[config.mk]
export PLATFORM = ihp-sg13g2
export DESIGN_NAME = fitness_countdown_timer
export DESIGN_NICKNAME = d
export VERILOG_FILES = /design/src/rtl/fitness_pkg.sv /design/src/rtl/fitness_prescaler.sv /design/src/rtl/fitness_countdown_timer.sv
export SDC_FILE = /design/constraint.sdc
export NUM_CORES = 1
export LEC_CHECK = 0
export ABC_AREA = 0
export BUFFER_PORTS_ARGS = -buffer_cell sg13g2_buf_2
export CAP_MARGIN = 20
export CELL_PAD_IN_SITES_DETAIL_PLACEMENT = 0
export CELL_PAD_IN_SITES_GLOBAL_PLACEMENT = 2
export CORE_MARGIN = 20
export CORE_UTILIZATION = 40
export CTS_BUF_LIST = sg13g2_buf_4 sg13g2_buf_8 sg13g2_buf_16
export DETAILED_ROUTE_END_ITERATION = 12
export GPL_TIMING_DRIVEN = 0
export PLACE_DENSITY_LB_ADDON = 0.25
export SLEW_MARGIN = 20
export SYNTH_ARGS = -nofsm -noshare
export SYNTH_HDL_FRONTEND = slang
export SYNTH_SLANG_ARGS = --single-unit
[constraint.sdc]
create_clock -name clk -period 1.74 [get_ports clk]
set_input_delay 0.174 -clock clk [delete_from_list [all_inputs] [get_ports clk]]
set_output_delay 0.174 -clock clk [all_outputs]
set_load 0.02 [all_outputs]
[src/rtl/fitness_pkg.sv]
// Shared definitions for the fitness countdown timer: FSM states, the base
// workout-time table and the gender/intensity adjustment of a base time.
package fitness_pkg;

  typedef enum logic [2:0] {
    ST_IDLE   = 3'd0,
    ST_LOAD   = 3'd1,
    ST_RUN    = 3'd2,
    ST_PAUSED = 3'd3,
    ST_DONE   = 3'd4
  } state_t;

  // Indexed by {weight, cal}: four calorie targets per weight class.
  localparam logic [7:0] TIME_LUT [0:31] = '{
    8'd40,  8'd48,  8'd56,  8'd64,
    8'd46,  8'd55,  8'd64,  8'd73,
    8'd52,  8'd62,  8'd72,  8'd82,
    8'd58,  8'd70,  8'd82,  8'd94,
    8'd66,  8'd80,  8'd94,  8'd108,
    8'd76,  8'd92,  8'd108, 8'd124,
    8'd90,  8'd110, 8'd130, 8'd150,
    8'd120, 8'd165, 8'd210, 8'd255
  };

  function automatic logic [8:0] adjust_time(input logic [7:0] t1,
                                             input logic       gender,
                                             input logic [1:0] mode);
    logic [8:0] t2;
    t2 = gender ? ({1'b0, t1} + {4'b0000, t1[7:3]}) : {1'b0, t1};
    return t2 >> mode;
  endfunction

endpackage

[src/rtl/fitness_prescaler.sv]
// Divides the clock down to one-cycle strobes, one per time unit of counting.
module fitness_prescaler #(
  parameter int unsigned TICKS_PER_UNIT = 50_000_000
) (
  input  logic clk,
  input  logic rst,
  input  logic i_en,
  input  logic i_clr,
  output logic o_wrap
);

  localparam logic [31:0] LAST = 32'(TICKS_PER_UNIT - 1);

  logic [31:0] r_count;

  assign o_wrap = i_en && (r_count == LAST);

  // NOTE: sequential state uses non-blocking assignments so every flop samples pre-edge values.
  always_ff @(posedge clk) begin
    if (rst || i_clr) begin
      r_count <= '0;
    end else if (i_en) begin
      r_count <= o_wrap ? '0 : r_count + 32'd1;
    end
  end

endmodule

[src/rtl/fitness_countdown_timer.sv]
// Workout countdown timer: accepts a configuration, derives the workout length
// from the time table, and counts it down with pause and abort support.
module fitness_countdown_timer
  import fitness_pkg::*;
#(
  parameter int          TIME_W         = 9,
  parameter int unsigned TICKS_PER_UNIT = 50_000_000
) (
  input  logic              clk,
  input  logic              rst,
  input  logic              cfg_valid,
  output logic              cfg_ready,
  input  logic [2:0]        weight,
  input  logic [1:0]        cal,
  input  logic [1:0]        mode,
  input  logic              gender,
  input  logic              pause,
  input  logic              abort,
  output logic [TIME_W-1:0] remaining,
  output logic              busy,
  output logic              done
);

  state_t            r_state;
  state_t            w_next;
  logic [2:0]        r_weight;
  logic [1:0]        r_cal;
  logic [1:0]        r_mode;
  logic              r_gender;
  logic [TIME_W-1:0] r_remaining;
  logic              r_done;

  logic              w_handshake;
  logic              w_abort_act;
  logic              w_count_en;
  logic              w_wrap;
  logic              w_terminal;
  logic [8:0]        w_t3;
  logic [TIME_W-1:0] w_load_val;

  assign cfg_ready   = (r_state == ST_IDLE) || (r_state == ST_DONE);
  assign busy        = (r_state == ST_LOAD) || (r_state == ST_RUN) || (r_state == ST_PAUSED);
  assign w_handshake = cfg_valid && cfg_ready;
  assign w_abort_act = abort && busy;
  // Leaving PAUSED with pause low counts that cycle, so a pause costs exactly its length.
  assign w_count_en  = ((r_state == ST_RUN) || (r_state == ST_PAUSED)) && !pause && !abort;
  assign w_terminal  = w_wrap && (r_remaining == TIME_W'(1));

  assign w_t3 = adjust_time(TIME_LUT[{r_weight, r_cal}], r_gender, r_mode);

  generate
    if (TIME_W < 9) begin : g_sat
      assign w_load_val = w_t3[8] ? '1 : w_t3[TIME_W-1:0];
    end else begin : g_ext
      assign w_load_val = TIME_W'(w_t3);
    end
  endgenerate

  fitness_prescaler #(
    .TICKS_PER_UNIT(TICKS_PER_UNIT)
  ) u_prescaler (
    .clk   (clk),
    .rst   (rst),
    .i_en  (w_count_en),
    .i_clr (r_state == ST_LOAD),
    .o_wrap(w_wrap)
  );

  // NOTE: default assignment first so no path through the case leaves w_next unassigned (no latch).
  always_comb begin
    w_next = r_state;
    case (r_state)
      ST_IDLE:   if (w_handshake) w_next = ST_LOAD;
      ST_LOAD:   w_next = w_abort_act ? ST_IDLE : ((w_load_val == '0) ? ST_DONE : ST_RUN);
      ST_RUN, ST_PAUSED: begin
        if (w_abort_act)     w_next = ST_IDLE;
        else if (w_terminal) w_next = ST_DONE;
        else if (pause)      w_next = ST_PAUSED;
        else                 w_next = ST_RUN;
      end
      ST_DONE: begin
        if (w_handshake) w_next = ST_LOAD;
        else if (abort)  w_next = ST_IDLE;
      end
      default:   w_next = ST_IDLE;
    endcase
  end

  always_ff @(posedge clk) begin
    if (rst) begin
      r_state     <= ST_IDLE;
      r_weight    <= '0;
      r_cal       <= '0;
      r_mode      <= '0;
      r_gender    <= 1'b0;
      r_remaining <= '0;
      r_done      <= 1'b0;
    end else begin
      r_state <= w_next;
      r_done  <= (w_next == ST_DONE) && (r_state != ST_DONE);
      if (w_handshake) begin
        r_weight <= weight;
        r_cal    <= cal;
        r_mode   <= mode;
        r_gender <= gender;
      end
      if (w_abort_act) begin
        r_remaining <= '0;
      end else if (r_state == ST_LOAD) begin
        r_remaining <= w_load_val;
      end else if (w_wrap && (r_remaining != '0)) begin
        r_remaining <= r_remaining - TIME_W'(1);
      end
    end
  end

  assign remaining = r_remaining;
  assign done      = r_done;

endmodule

# Yosys cells after proc, flatten, opt, wreduce, memory -nomap -nowiden
# Memory sizes are Yosys's and may differ from the RTL's.
# Cells that the tools add are included.
[word_totals]
regBits = 53
romBits = 256
output_inout_bits = 12
word_cells = 59
memories = 1
[mem_list]
columns = ["name", "depth", "width", "rd", "rd_ports_with_merged_regs", "write_ports", "line", "source"]
rows = [
  ["(no name shown)", 32, 8, 1, 0, 0, "fitness_countdown_timer.sv:49", "assign w_t3 = adjust_time(TIME_LUT[{r_weight, r_cal}], r_gender, r_mode);"],
]
[classes]
n_reduce_logical = 21
bitwise_logic = 1
n_eq_ne = 8
shift = 1
addsub = 3
order_cmp = 1
muxes = 15
[op_table]
columns = ["cell", "count"]
rows = [
  ["$add 32x1->32 const B", 1],
  ["$eq 32x26->1 const B", 1],
  ["$mux 32", 1],
  ["$mux 9", 3],
  ["$mux 3", 7],
  ["$mux 8", 2],
  ["$pmux 3 s4", 1],
  ["$add 8x5->9", 1],
  ["$eq 9x1->1 const B", 1],
  ["$logic_not 9->1", 1],
  ["$reduce_bool 9->1", 1],
  ["$shr 9x2->9", 1],
  ["$sub 9x1->9 const B", 1],
  ["$logic_and 1x1->1", 8],
  ["$eq 3x2->1 const B", 2],
  ["$eq 3x3->1 const B", 2],
  ["$ge 6x6->1 const B", 1],
  ["$not 5->6", 1],
  ["$logic_or 1x1->1", 5],
  ["$reduce_or 2->1", 2],
  ["$eq 3x1->1 const B", 1],
  ["$logic_not 3->1", 1],
  ["$ne 3x3->1 const B", 1],
  ["$logic_not 1->1", 2],
  ["2 further kinds", 2],
]

# Longest topological paths before layout
# Gate-level depths: netlist of the first run.
[depth]
depth_word = 13
ltp_mapped = 10
mapped_depth_nobuf = 7

# Modules after synthesis
# A second synthesis of the first run with hierarchy kept.
[hier_totals]
hier_cells = 506
area_unflattened_um2 = 7034.1
[modules_own_cells]
columns = ["module", "seq_area_each_um2", "area_each_um2", "cells_each", "n_inst"]
rows = [
  ["fitness_countdown_timer", 1028.8, 3907.8, 320, 1],
  ["fitness_prescaler", 1567.6, 3126.2, 186, 1],
]

# Least setup slack after synthesis of the first run
# OpenSTA, ideal clock, no wires.
[synth_timing]
kind = "reg2reg"
start = "register u_prescaler.r_count[2]"
end = "register u_prescaler.r_count[28]"
arrival_ns = 1.455
path_stages_with_launch = 10
setup_time_ns = 0.121
t_required_ns = 1.619
setup_slack_ns = 0.164
synth_period_minus_slack_ns = 1.576
cell_sequence = "dfrbpq_1 nand4_1 or4_1 buf_4 nor4_2 and3_1 buf_8 nand4_1 xor2_1 nor2_1"
[synth_via]
elab_chain_len = 3
[synth_rtl]
columns = ["item", "line", "source"]
rows = [
  ["from (decl)", "fitness_prescaler.sv:14", "logic [31:0] r_count;"],
  ["from (signal assigned)", "fitness_prescaler.sv:23", "r_count <= o_wrap ? '0 : r_count + 32'd1;"],
  ["parallel branches: the longest is 2 deep, another holds $add 32x1->32", "--", ""],
  ["$mux 32 (*)", "fitness_prescaler.sv:23", ""],
]
# Every way passes the cells marked *.
# A chain may end at the register's enable or synchronous reset.

# Worst setup path after layout of the first run
[layout_timing]
start = "register r_cal[0]"
end = "register r_remaining[2], in the netlist remaining[2]"
[layout_via]
elab_chain_len = 8
[layout_rtl]
columns = ["item", "line", "source"]
rows = [
  ["from (decl)", "fitness_countdown_timer.sv:27", "logic [1:0] r_cal;"],
  ["from (signal assigned)", "fitness_countdown_timer.sv:103", "r_cal <= cal;"],
  ["$not 5->6 (implied by the code) (*)", "fitness_countdown_timer.sv:49", ""],
  ["$mem_v2 32x8 (*)", "--", ""],
  ["$mux 8 (implied by the code) (*) (2 in series)", "fitness_countdown_timer.sv:49", ""],
  ["$add 8x5->9", "fitness_pkg.sv:29", "t2 = gender ? ({1'b0, t1} + {4'b0000, t1[7:3]}) : {1'b0, t1};"],
  ["$mux 9 (*)", "fitness_pkg.sv:29", ""],
  ["$shr 9x2->9 (*)", "fitness_pkg.sv:30", "return t2 >> mode;"],
  ["$mux 9 (*)", "fitness_countdown_timer.sv:109", "end else if (r_state == ST_LOAD) begin"],
  ["to (signal assigned)", "fitness_countdown_timer.sv:110", "r_remaining <= w_load_val;"],
  ["to (signal assigned)", "fitness_countdown_timer.sv:112", "r_remaining <= r_remaining - TIME_W'(1);"],
  ["to (decl)", "fitness_countdown_timer.sv:30", "logic [TIME_W-1:0] r_remaining;"],
]
# Mark *: on every way between the ends. The rest lies on a longest branch, timed or not. The select of a mux whose other input is x is not followed.

==> results of run 1 <==
critical path: cells and delay by family, from the launching register on:
family	cells	cell delay (ns)
AOI/OAI and AO/OA	4	0.46
buffers and inverters	5	0.54
DFF	1	0.19
muxes	1	0.15
and+or+nand+nor	1	0.15
power by group:
part	internal [mW]	switching [mW]	total, mW
Combinational	0.144	0.220	0.364
Clock	0.197	0.284	0.481
Sequential	1.66	0.00908	1.67
Total	2.00	0.513	2.52
what timing repair did:
item | CTS | global route
resized for setup | 6 | 30
setup buffers | 10 | 5
pin swaps | 7 | 6
setup endpoints to repair | 15 | 23
cloned | 0 | 0
area by class of cell:
cell class	count	area, µm²	share of cell area
sequential	53	2600	0.312
buffer	41	377	0.0454
timing repair buffer	65	597	0.0718
clock inverter	3	16.3	0.00197
tie	53	385	0.0463
multi-input combinational	419	4130	0.497
inverter	14	76.2	0.00917
clock buffer	9	131	0.0157
routing by layer:
layer   routed length, µm  vias up
Metal3               7900      135
Metal5                 38        -
Metal1                  -     2067
Metal4                768        4
Metal2               7210     1790
final timing paths:
kind                          start  slack (ns)  cells past startpoint                      to
max reg2reg                r_cal[0]        0.11                     11            remaining[2]
max                        r_cal[0]        0.11                     11            remaining[2]
min                       weight[0]        0.11                      3             r_weight[0]
min reg2reg  u_prescaler.r_count[6]        0.31                      2  u_prescaler.r_count[6]
sequential cells by signal, summed over array words and instances, names as in the netlist:
signal,flops
remaining,9
u_prescaler.r_count,32
r_mode,2
r_state,3
r_weight,3
done,1
r_cal,2
r_gender,1
placed cells by master (no fill, tap or decap), types with 7 or more instances in the layout:
| cell type | instances |
|---|---|
| o21ai_1 | 31 |
| a21oi_1 | 35 |
| nor2b_1 | 15 |
| or2_1 | 10 |
| a22oi_1 | 7 |
| xor2_1 | 15 |
| nor3_1 | 10 |
| nand2b_1 | 20 |
| inv_1 | 17 |
| a21o_1 | 9 |
| nor2_1 | 66 |
| xnor2_1 | 14 |
| nor4_1 | 8 |
| buf_4 | 19 |
| nand4_1 | 17 |
| and2_1 | 23 |
| nand2_1 | 65 |
| tiehi | 53 |
| a221oi_1 | 12 |
| dfrbpq_1 | 53 |
| buf_1 | 47 |
| nand3_1 | 22 |
| nand3b_1 | 8 |
| buf_2 | 46 |
through the flow:
stage / setup WS [ns] / setup TNS, ns / cells / hold slack, ns
floorplan: 0.164 / 0 / 580 / 0.273
global placement: -0.130 / -0.731 / 603 / 0.294
detailed placement: -0.288 / -1.88 / 630 / 0.296
CTS: 0.00529 / 0 / 652 / 0.0985
global route: -0.0356 / -0.0356 / 657 / 0.0924
finish: 0.114 / 0 / 657 / 0.113
cell families (layout without fill, tap and decap cells):
| kind of cell | after synthesis | after routing | share of synthesized area |
|---|---|---|---|
| AOI/OAI and AO/OA | 94 | 94 | 0.135 |
| xor gates and xnor gates | 29 | 29 | 0.0590 |
| buffers and inverters | 55 | 132 | 0.0613 |
| DFF | 53 | 53 | 0.364 |
| muxes | 7 | 7 | 0.0206 |
| other | 1 | 53 | 0.00102 |
| and+or+nand+nor | 289 | 289 | 0.359 |
==> summary.md, run 1 <==
| Metric | Value |
|---|---|
| Run status | finished clean |
| Worst path max stage delay | 0.24 ns |
| Metal2 usage | 0.156 |
| Clock Sink Count | 53 |
| # IOs | 25 |
| Slew Viols, Final | 0 |
| Clock tree buffer depth | 2 |
| Worst VDD drop | just under 0.003 V |
| Pwr dens | 303 nW/µm² |
| Busiest grt layer | Metal2 |
| Port bufs | 23 |
| Post-CTS Hold Fix Bufs | 0 |
| Initial DRC count | 243 |
| GRT overflow | 0 |
| Via density | about 6.1 |
| Final wirelength | between 15000 and 20000 µm |
| First-pass GRT wire length | 25000 µm |
| Die Height | ~170 µm |
| Crit-path cells | buf_4 -> buf_2 -> buf_4 -> buf_2 -> buf_8 -> a21oi_1 -> a221oi_1 -> or4_1 -> o21ai_1 -> mux2_1 -> o21ai_1 |
| CP max FO | 8 |
| Core footprint | 17100 µm² |
| Static leakage | 570 nW |
| Count leader, synth | nor2_1 |
| Worst setup EP type | flop |
| Min-delay worst type | in -> reg |
| Min cycle time layout | 1.63 ns |
| First-pass iteration count of the detailed router | 4 |
| Most frequent cells after synthesis | 67 x nor2_1, 66 x nand2_1, 53 x dfrbpq_1 |
| HPWL Detailed | 12400 µm |
| CTS clk-pin slew, worst paths | about 0.050 ns |
| Area leader, netlist | dfrbpq_1 |
| Metal3 Resource Use GR | 0.129 |
| Ant diodes | 0 |
| Commonest register cell after synthesis | dfrbpq_1 |
| Metal4 Track Usage GR | 0.000149 |
| Drt drc | 0 |
| Fin nets | 669 |
| CP Class | reg -> reg |
| Vias in the first global route | 4058 |
| Worst endpoint data arrival time | about 1.7 ns |
| Layout fillers | roughly 1100 |
| # rows | 34 |
| Post-Syn Area | 7130 µm² |
| Largest net degree at the start of global routing | 9 |
| Post-route cell area | a little over 8000 µm² |
| Post-route ant nets | 0 |
| TAP cells | 0 |
| Yosys top cell area share | 0.364 |
| Crit start category | flop |
| GRT Total Usage | 0.0708 |
| Slew @ Worst Pin | roughly 0.34 ns |
| Antenna violations before repair | 0 |
| Seq/Total Area, Yosys | 0.364 |
| Total design power | 2.52 mW |
| Setup repair after global routing missed its margin | true |
| Max cap viols | 0 |
| DP Area | 7920 µm² |
| Die Span X | 174 µm |
| Total CTS buffers | 9 |
| Pins over their fanout limit | 0 |
| Initial Utilization | 0.417 |
| Fmax | ~610 MHz |
| Distinct cells, synth | 34 |
| Top cells by area, synth | dfrbpq_1 36%, nor2_1 6.8%, nand2_1 6.7% |
| Syn avg cell area | 13.5 µm² |
| Yosys warnings | 1 |
| Area grow syn2layout | 16.5% |
| Clock Skews | just over 0.009 ns |
| Slew HR | 0.864 |
| CP required | approximately 1.9 ns |
| Synthesized instance count | 528 |
| DR WL/cell | 24.2 µm |
| Via Count | 3996 |
| Share of layout cells above drive strength 1 | 0.119 |
| Die area | 30100 µm² |
| H-tree depth | 3 |
| Slowest cell on the critical path | a221oi_1 |
| TritonCTS clock tree | built |
| Gpl congestion | 0.507 |
| Skew-Pair Late Insertion Delay | 0.24 ns |
| Final hold viol count | 0 |
| Number of synthesized register bits | 53 |
| Finish-stage setup viols | 0 |
| Finished Core Util | 0.486 |
| Final period utilization | 0.935 |
| CTS root buffer | buf_4 |
Power figures use the tool's default switching activity.
==> run 2, diff against run 1 <==
--- a/config.mk
+++ b/config.mk
@@ -7,7 +7,7 @@
 export LEC_CHECK = 0
 export ABC_AREA = 0
 export BUFFER_PORTS_ARGS = -buffer_cell sg13g2_buf_2
-export CAP_MARGIN = 20
+export CAP_MARGIN = 15
 export CELL_PAD_IN_SITES_DETAIL_PLACEMENT = 0
 export CELL_PAD_IN_SITES_GLOBAL_PLACEMENT = 2
 export CORE_MARGIN = 20
@@ -16,6 +16,7 @@
 export DETAILED_ROUTE_END_ITERATION = 12
 export GPL_TIMING_DRIVEN = 0
 export PLACE_DENSITY_LB_ADDON = 0.25
+export REMOVE_ABC_BUFFERS = 1
 export SLEW_MARGIN = 20
 export SYNTH_ARGS = -nofsm -noshare
 export SYNTH_HDL_FRONTEND = slang
==> run 2 against run 1 <==
  * Design area fell by 3.8%
  * Global-route usage decreased by 0.66 points
  * Setup slack lost 0.025 ns
  * Sequential power hardly changed
  * Largest power group unchanged
  * Largest cell class unchanged
  * Maximum frequency is 1.5% lower
==> summary.md, run 2 (synthesis gave the netlist of run 1 again) <==
| Metric | Value |
|---|---|
| Antenna violations before repair | 0 |
| Hold WS | 0.111 ns |
| Worst VDD drop | 0.00420 V |
| TAP cells | 0 |
| Crit-path cells | nor4_1 -> nand3_1 -> nor4_1 -> and2_1 -> a21o_1 -> nand4_1 -> a221oi_1 |
| CP max FO | 7 |
| Die Span X | roughly 170 µm |
| Metal2 wire length | 8080 µm |
| Pins over their fanout limit | 0 |
| GRT overflow | 0 |
| H-tree depth | 3 |
| Pwr dens | 310 nW/µm² |
| HPWL Detailed | 11300 µm |
| Slew Viols, Final | 0 |
| Run status | finished clean |
| Die Height | 174 µm |
| Max cap viols | 0 |
| Min-delay worst type | in -> reg |
| Pre-CTS setup slack | -0.255 ns |
| Wire length on Metal3 | 5730 µm |
| # rows | 34 |
| Total CTS buffers | 9 |
| Worst endpoint data arrival time | 1.76 ns |
| Clock Skews | 0.00900 ns |
| Commonest cells after routing, fill and taps aside | 67 x nor2_1, 65 x nand2_1, 53 x dfrbpq_1, 53 x tiehi, 37 x buf_1 |
| Die area | 30100 µm² |
| First-pass iteration count of the detailed router | 4 |
| Slew @ Worst Pin | roughly 0.42 ns |
| CP Class | reg -> reg |
| Layout fillers | 1054 |
| Initial DRC count | between 150 and 200 |
| GRT Total Usage | 0.0642 |
| Max reg flops | 32 |
| Initial Utilization | 0.417 |
| Metal4 routed WL | 585 µm |
| Final wirelength | 14400 µm |
| Crit start category | flop |
| Post-CTS Hold Fix Bufs | 0 |
| Gpl congestion | 0.494 |
| Commonest non-fill, non-tap cell in the layout | nor2_1 |
| Ant diodes | 0 |
| CP required | 1.85 ns |
| Largest net degree at the start of global routing | 9 |
| Via Count | 3784 |
| Fin nets | 641 |
| Min cycle time layout | about 1.7 ns |
| Share of layout cells above drive strength 1 | 0.0922 |
| First-pass GRT wire length | around 23000 µm |
| # IOs | 25 |
| Skew-Pair Late Insertion Delay | 0.24 ns |
| DR WL/cell | 22.9 µm |
| Area grow syn2layout | 12.1% |
| CTS root buffer | buf_4 |
| Worst path max stage delay | 0.37 ns |
| Worst path most repeated cell | nor4_1 |
| Fmax | 606 MHz |
| Clock tree buffer depth | 2 |
| Post-route ant nets | 0 |
| Finish-stage setup viols | 0 |
| Clock Sink Count | 53 |
| Worst setup EP type | flop |
| Vias in the first global route | 3650 |
| CTS clk-pin slew, worst paths | approximately 0.06 ns |
| Core footprint | 17100 µm² |
| Final hold viol count | 0 |
| Static leakage | 591 nW |
| Port bufs | 24 |
| Setup WS post-layout | about 0.09 ns |
| Biggest register | u_prescaler.r_count |
| Slowest cell on the critical path | nor4_1 |
| TritonCTS clock tree | built |
| Final period utilization | 0.949 |
| Drt drc | 0 |
| Slew HR | 0.833 |
| Via density | 6.02 |
## run 2: changes by cell type in the layout (fill, tap and decap cells not counted), sizes merged
cell	change
buf	-28
## run 2: final cells by class
type	instances	area (µm²)	area share
Tie cell	53	385	0.0481
Clock inverter	3	16.3	0.00204
Clock buffer	9	131	0.0163
Multi-Input combinational cell	419	4100	0.513
Sequential cell	53	2600	0.325
Timing Repair Buffer	78	688	0.0860
Inverter	14	78.0	0.00975
## run 2: metrics by stage
step,power [mW],instance area (µm²),cells,setup TNS [ns],utilization
4_1_cts,2.49,7930,628,0,0.464
3_5_place_dp,2.02,7680,606,-2.08,0.449
3_3_place_gp,1.99,7370,563,-2.18,0.431
2_1_floorplan,1.91,7150,539,0,-
5_1_grt,2.58,8000,629,-0.00375,0.468
6_report,2.48,8000,629,0,0.468
## run 2: final timing paths
| path | start | to | slack, ns | depth (start not counted) |
|---|---|---|---|---|
| setup / recovery | u_prescaler.r_count[16] | remaining[0] | 0.09 | 7 |
| hold / removal | cal[0] | r_cal[0] | 0.11 | 3 |
| setup reg to reg | u_prescaler.r_count[16] | remaining[0] | 0.09 | 7 |
| hold reg to reg | u_prescaler.r_count[6] | u_prescaler.r_count[6] | 0.30 | 2 |
## run 2: worst max-delay path, delay by kind of cell (launching register included)
family / cells / cell delay, ns
compound gates: 2 / 0.23
flops: 1 / 0.24
simple gates: 5 / 1.04
## run 2: timing repair
action                                  4_1_cts  5_1_grt
endpoints found under the setup margin       18        8
hold endpoints to repair                      0        0
pin swaps                                     5        5
setup buffers                                10        1
resized for setup                             4       18
## run 2: power breakdown
part           switching [mW]  internal [mW]
registers              0.0102           1.66
clock network           0.270          0.196
logic                   0.205          0.133
total                   0.485           1.99
## run 2: layer usage
metal,global-route usage,share of wire
Metal5,0,0
Metal4,0,0.041
Metal3,0.0908,0.40
Metal2,0.176,0.56
==> run 3, diff against run 2 <==
--- a/config.mk
+++ b/config.mk
@@ -11,7 +11,7 @@
 export CELL_PAD_IN_SITES_DETAIL_PLACEMENT = 0
 export CELL_PAD_IN_SITES_GLOBAL_PLACEMENT = 2
 export CORE_MARGIN = 20
-export CORE_UTILIZATION = 40
+export CORE_UTILIZATION = 36
 export CTS_BUF_LIST = sg13g2_buf_4 sg13g2_buf_8 sg13g2_buf_16
 export DETAILED_ROUTE_END_ITERATION = 12
 export GPL_TIMING_DRIVEN = 0
==> constraint.sdc (replaced) <==
create_clock -name clk -period 1.4 [get_ports clk]
set_input_delay 0.14 -clock clk [delete_from_list [all_inputs] [get_ports clk]]
set_output_delay 0.14 -clock clk [all_outputs]
set_load 0.02 [all_outputs]
==> run 3 against run 2 <==
  * The flow now finishes with violations (setup timing)
  * Hold slack improved by 0.018 ns
  * Sequential share of layout area decreased by 3.4 points
  * Flip-flop and latch count unchanged
  * Non-clock buffer count increased by 48
  * Via count increased by 4.0%
  * First-iteration DRC count decreased by 6.1%
  * Utilization increased by 0.72 points
  * Clock power increased by 87%
  * Maximum frequency increased by 14%
  * Combinational power increased by 44%
  * Wire length increased by 8.6%
  * Largest cell class unchanged
==> summary.md, run 3 (synthesis gave the netlist of run 1 again) <==
| Metric | Value |
|---|---|
| Commonest cells after routing, fill and taps aside | 63 x buf_1, 58 x nor2_1, 58 x nand2_1 |
| CP max FO | 8 |
| Initial Utilization | 0.374 |
| Crit start category | flop |
| Fin nets | 689 |
| Max reg flops | 32 |
| Gpl congestion | 0.507 |
| Seq pwr share | 0.608 |
| Skew-Pair Late Insertion Delay | 0.18 ns |
| Initial DRC count | 169 |
| GRT Total Usage | 0.0645 |
| Clock tree buffer depth | 2 |
| First-pass iteration count of the detailed router | 4 |
| # IOs | 25 |
| Clock power frac | 0.252 |
| GRT overflow | 0 |
| Combinational fraction of design power | 0.140 |
| Share of layout cells above drive strength 1 | 0.219 |
| DR WL/cell | 23.1 µm |
| Antenna violations before repair | 0 |
| Total design power | about 3.5 mW |
| Drt drc | 0 |
| Clock Skews | 0.00490 ns |
| Pins over their fanout limit | 0 |
| Min cycle time layout | ~1.5 ns |
| Ant diodes | 0 |
| Finished Core Util | 0.475 |
| Biggest register | u_prescaler.r_count |
| Run status | finished, violations left |
| Pre-CTS setup slack | -0.645 ns |
| H-tree depth | 3 |
| Worst VDD drop | around 0.0057 V |
| Slowest cell on the critical path | dfrbpq_2 |
| Area grow syn2layout | 27.1% |
| Core footprint | between 15000 and 20000 µm² |
| Setup_tns | -0.205 ns |
| Slew HR | 0.877 |
| Slew Viols, Final | 0 |
| Hold WS | 0.129 ns |
| Vias in the first global route | 4081 |
| Cell family with most CP delay | buffers and inverters |
| Setup WS post-layout | -0.0512 ns |
| Fmax | 689 MHz |
| Port bufs | 24 |
| Via density | 5.81 |
| CTS root buffer | buf_8 |
| Final Non-Filler Cells | 677 |
| First-pass GRT wire length | between 20000 and 30000 µm |
| Crit-path cells | buf_8 -> buf_16 -> buf_16 -> or3_1 -> a21oi_2 -> a221oi_1 -> nand3b_1 -> buf_2 -> buf_1 -> mux2_1 -> a221oi_1 |
| Post-route cell area | 9060 µm² |
| CP Class | reg -> reg |
| Total CTS buffers | 9 |
| TAP cells | 0 |
| Cell Int Power | about 2.8 mW |
| Layout fillers | 1205 |
| Via Count | 3935 |
| Post-route ant nets | 0 |
| Setup repair after global routing missed its margin | true |
| CP required | ~1.4 ns |
| Max cap viols | 0 |
| Pwr dens | 382 nW/µm² |
| Worst endpoint data arrival time | roughly 1.5 ns |
| Post-CTS Hold Fix Bufs | 0 |
| DP Area | 7670 µm² |
| Die Span X | between 150 and 200 µm |
| HPWL Detailed | 11700 µm |
| Largest net degree at the start of global routing | 9 |
| Final hold viol count | 0 |
| Clock Sink Count | 53 |
| Worst setup EP type | flop |
| # rows | 36 |
| Die Height | around 180 µm |
| Failing checks | setup timing |
| Final period utilization | 1.04 |
| Final wirelength | 15600 µm |
| Commonest non-fill, non-tap cell in the layout | buf_1 |
| CTS clk-pin slew, worst paths | about 0.030 ns |
| CP bufs+invs | 5 |
| Min-delay worst type | in -> reg |
| Finish-stage setup viols | 9 |
| Slew @ Worst Pin | slightly above 0.3 ns |
| Switching pwr | 0.679 mW |
| Static leakage | 659 nW |
| Sw frac | 0.196 |
| Placed cell count | a little over 600 |
| Worst path max stage delay | 0.19 ns |
| Die area | 32700 µm² |
| TritonCTS clock tree | built |
==> run 3: cell count changes in the layout (fill, tap and decap cells not counted), sizes merged <==
cell	previous run	this run
buf	87	135
==> run 3: layer usage <==
metal / vias up / wire length [µm] / GRT usage
Metal1: 2102 / - / -
Metal2: 1773 / 7960 / 0.151
Metal3: 60 / 7330 / 0.111
Metal4: 0 / 344 / 0
Metal5: - / 0 / 0
==> run 3: what timing repair did <==
item / CTS / global route
resized for setup: 97 / 47
pin swaps: 27 / 47
setup buffers: 37 / 33
endpoints found under the setup margin: 34 / 29
==> run 3: power groups by stage <==
stage          Sequential (mW)  Clock, mW  Combinational, mW
6_report                  2.11      0.872              0.487
3_3_place_gp              2.16          0              0.321
2_1_floorplan             2.15          0              0.230
3_5_place_dp              2.11          0              0.399
5_1_grt                   2.11      0.964              0.540
4_1_cts                   2.10      0.897              0.470
==> run 3: cell type report <==
class                      instances  area (µm²)  area share
multi-input combinational        419        4320       0.477
sequential                        53        2640       0.291
timing repair buffer             126        1410       0.156
tie                               53         385      0.0424
clock buffer                       9         212      0.0234
inverter                          14        81.6     0.00901
clock inverter                     3        16.3     0.00180
==> run 3: final timing paths <==
path / from / endpoint / slack [ns] / cells after the start
min: weight[2] / r_weight[2] / 0.13 / 3
max: r_weight[2] / remaining[3] / -0.05 / 11
min reg2reg: u_prescaler.r_count[6] / u_prescaler.r_count[6] / 0.30 / 2
max reg2reg: r_weight[2] / remaining[3] / -0.05 / 11
==> run 3: worst reg2reg max path: stages (launching register included) <==
cell and delay, ns:
dfrbpq_2 0.19, buf_8 0.08, buf_16 0.07, buf_16 0.07, or3_1 0.15, a21oi_2 0.06
a221oi_1 0.10, nand3b_1 0.17, buf_2 0.12, buf_1 0.06, mux2_1 0.11, a221oi_1 0.13
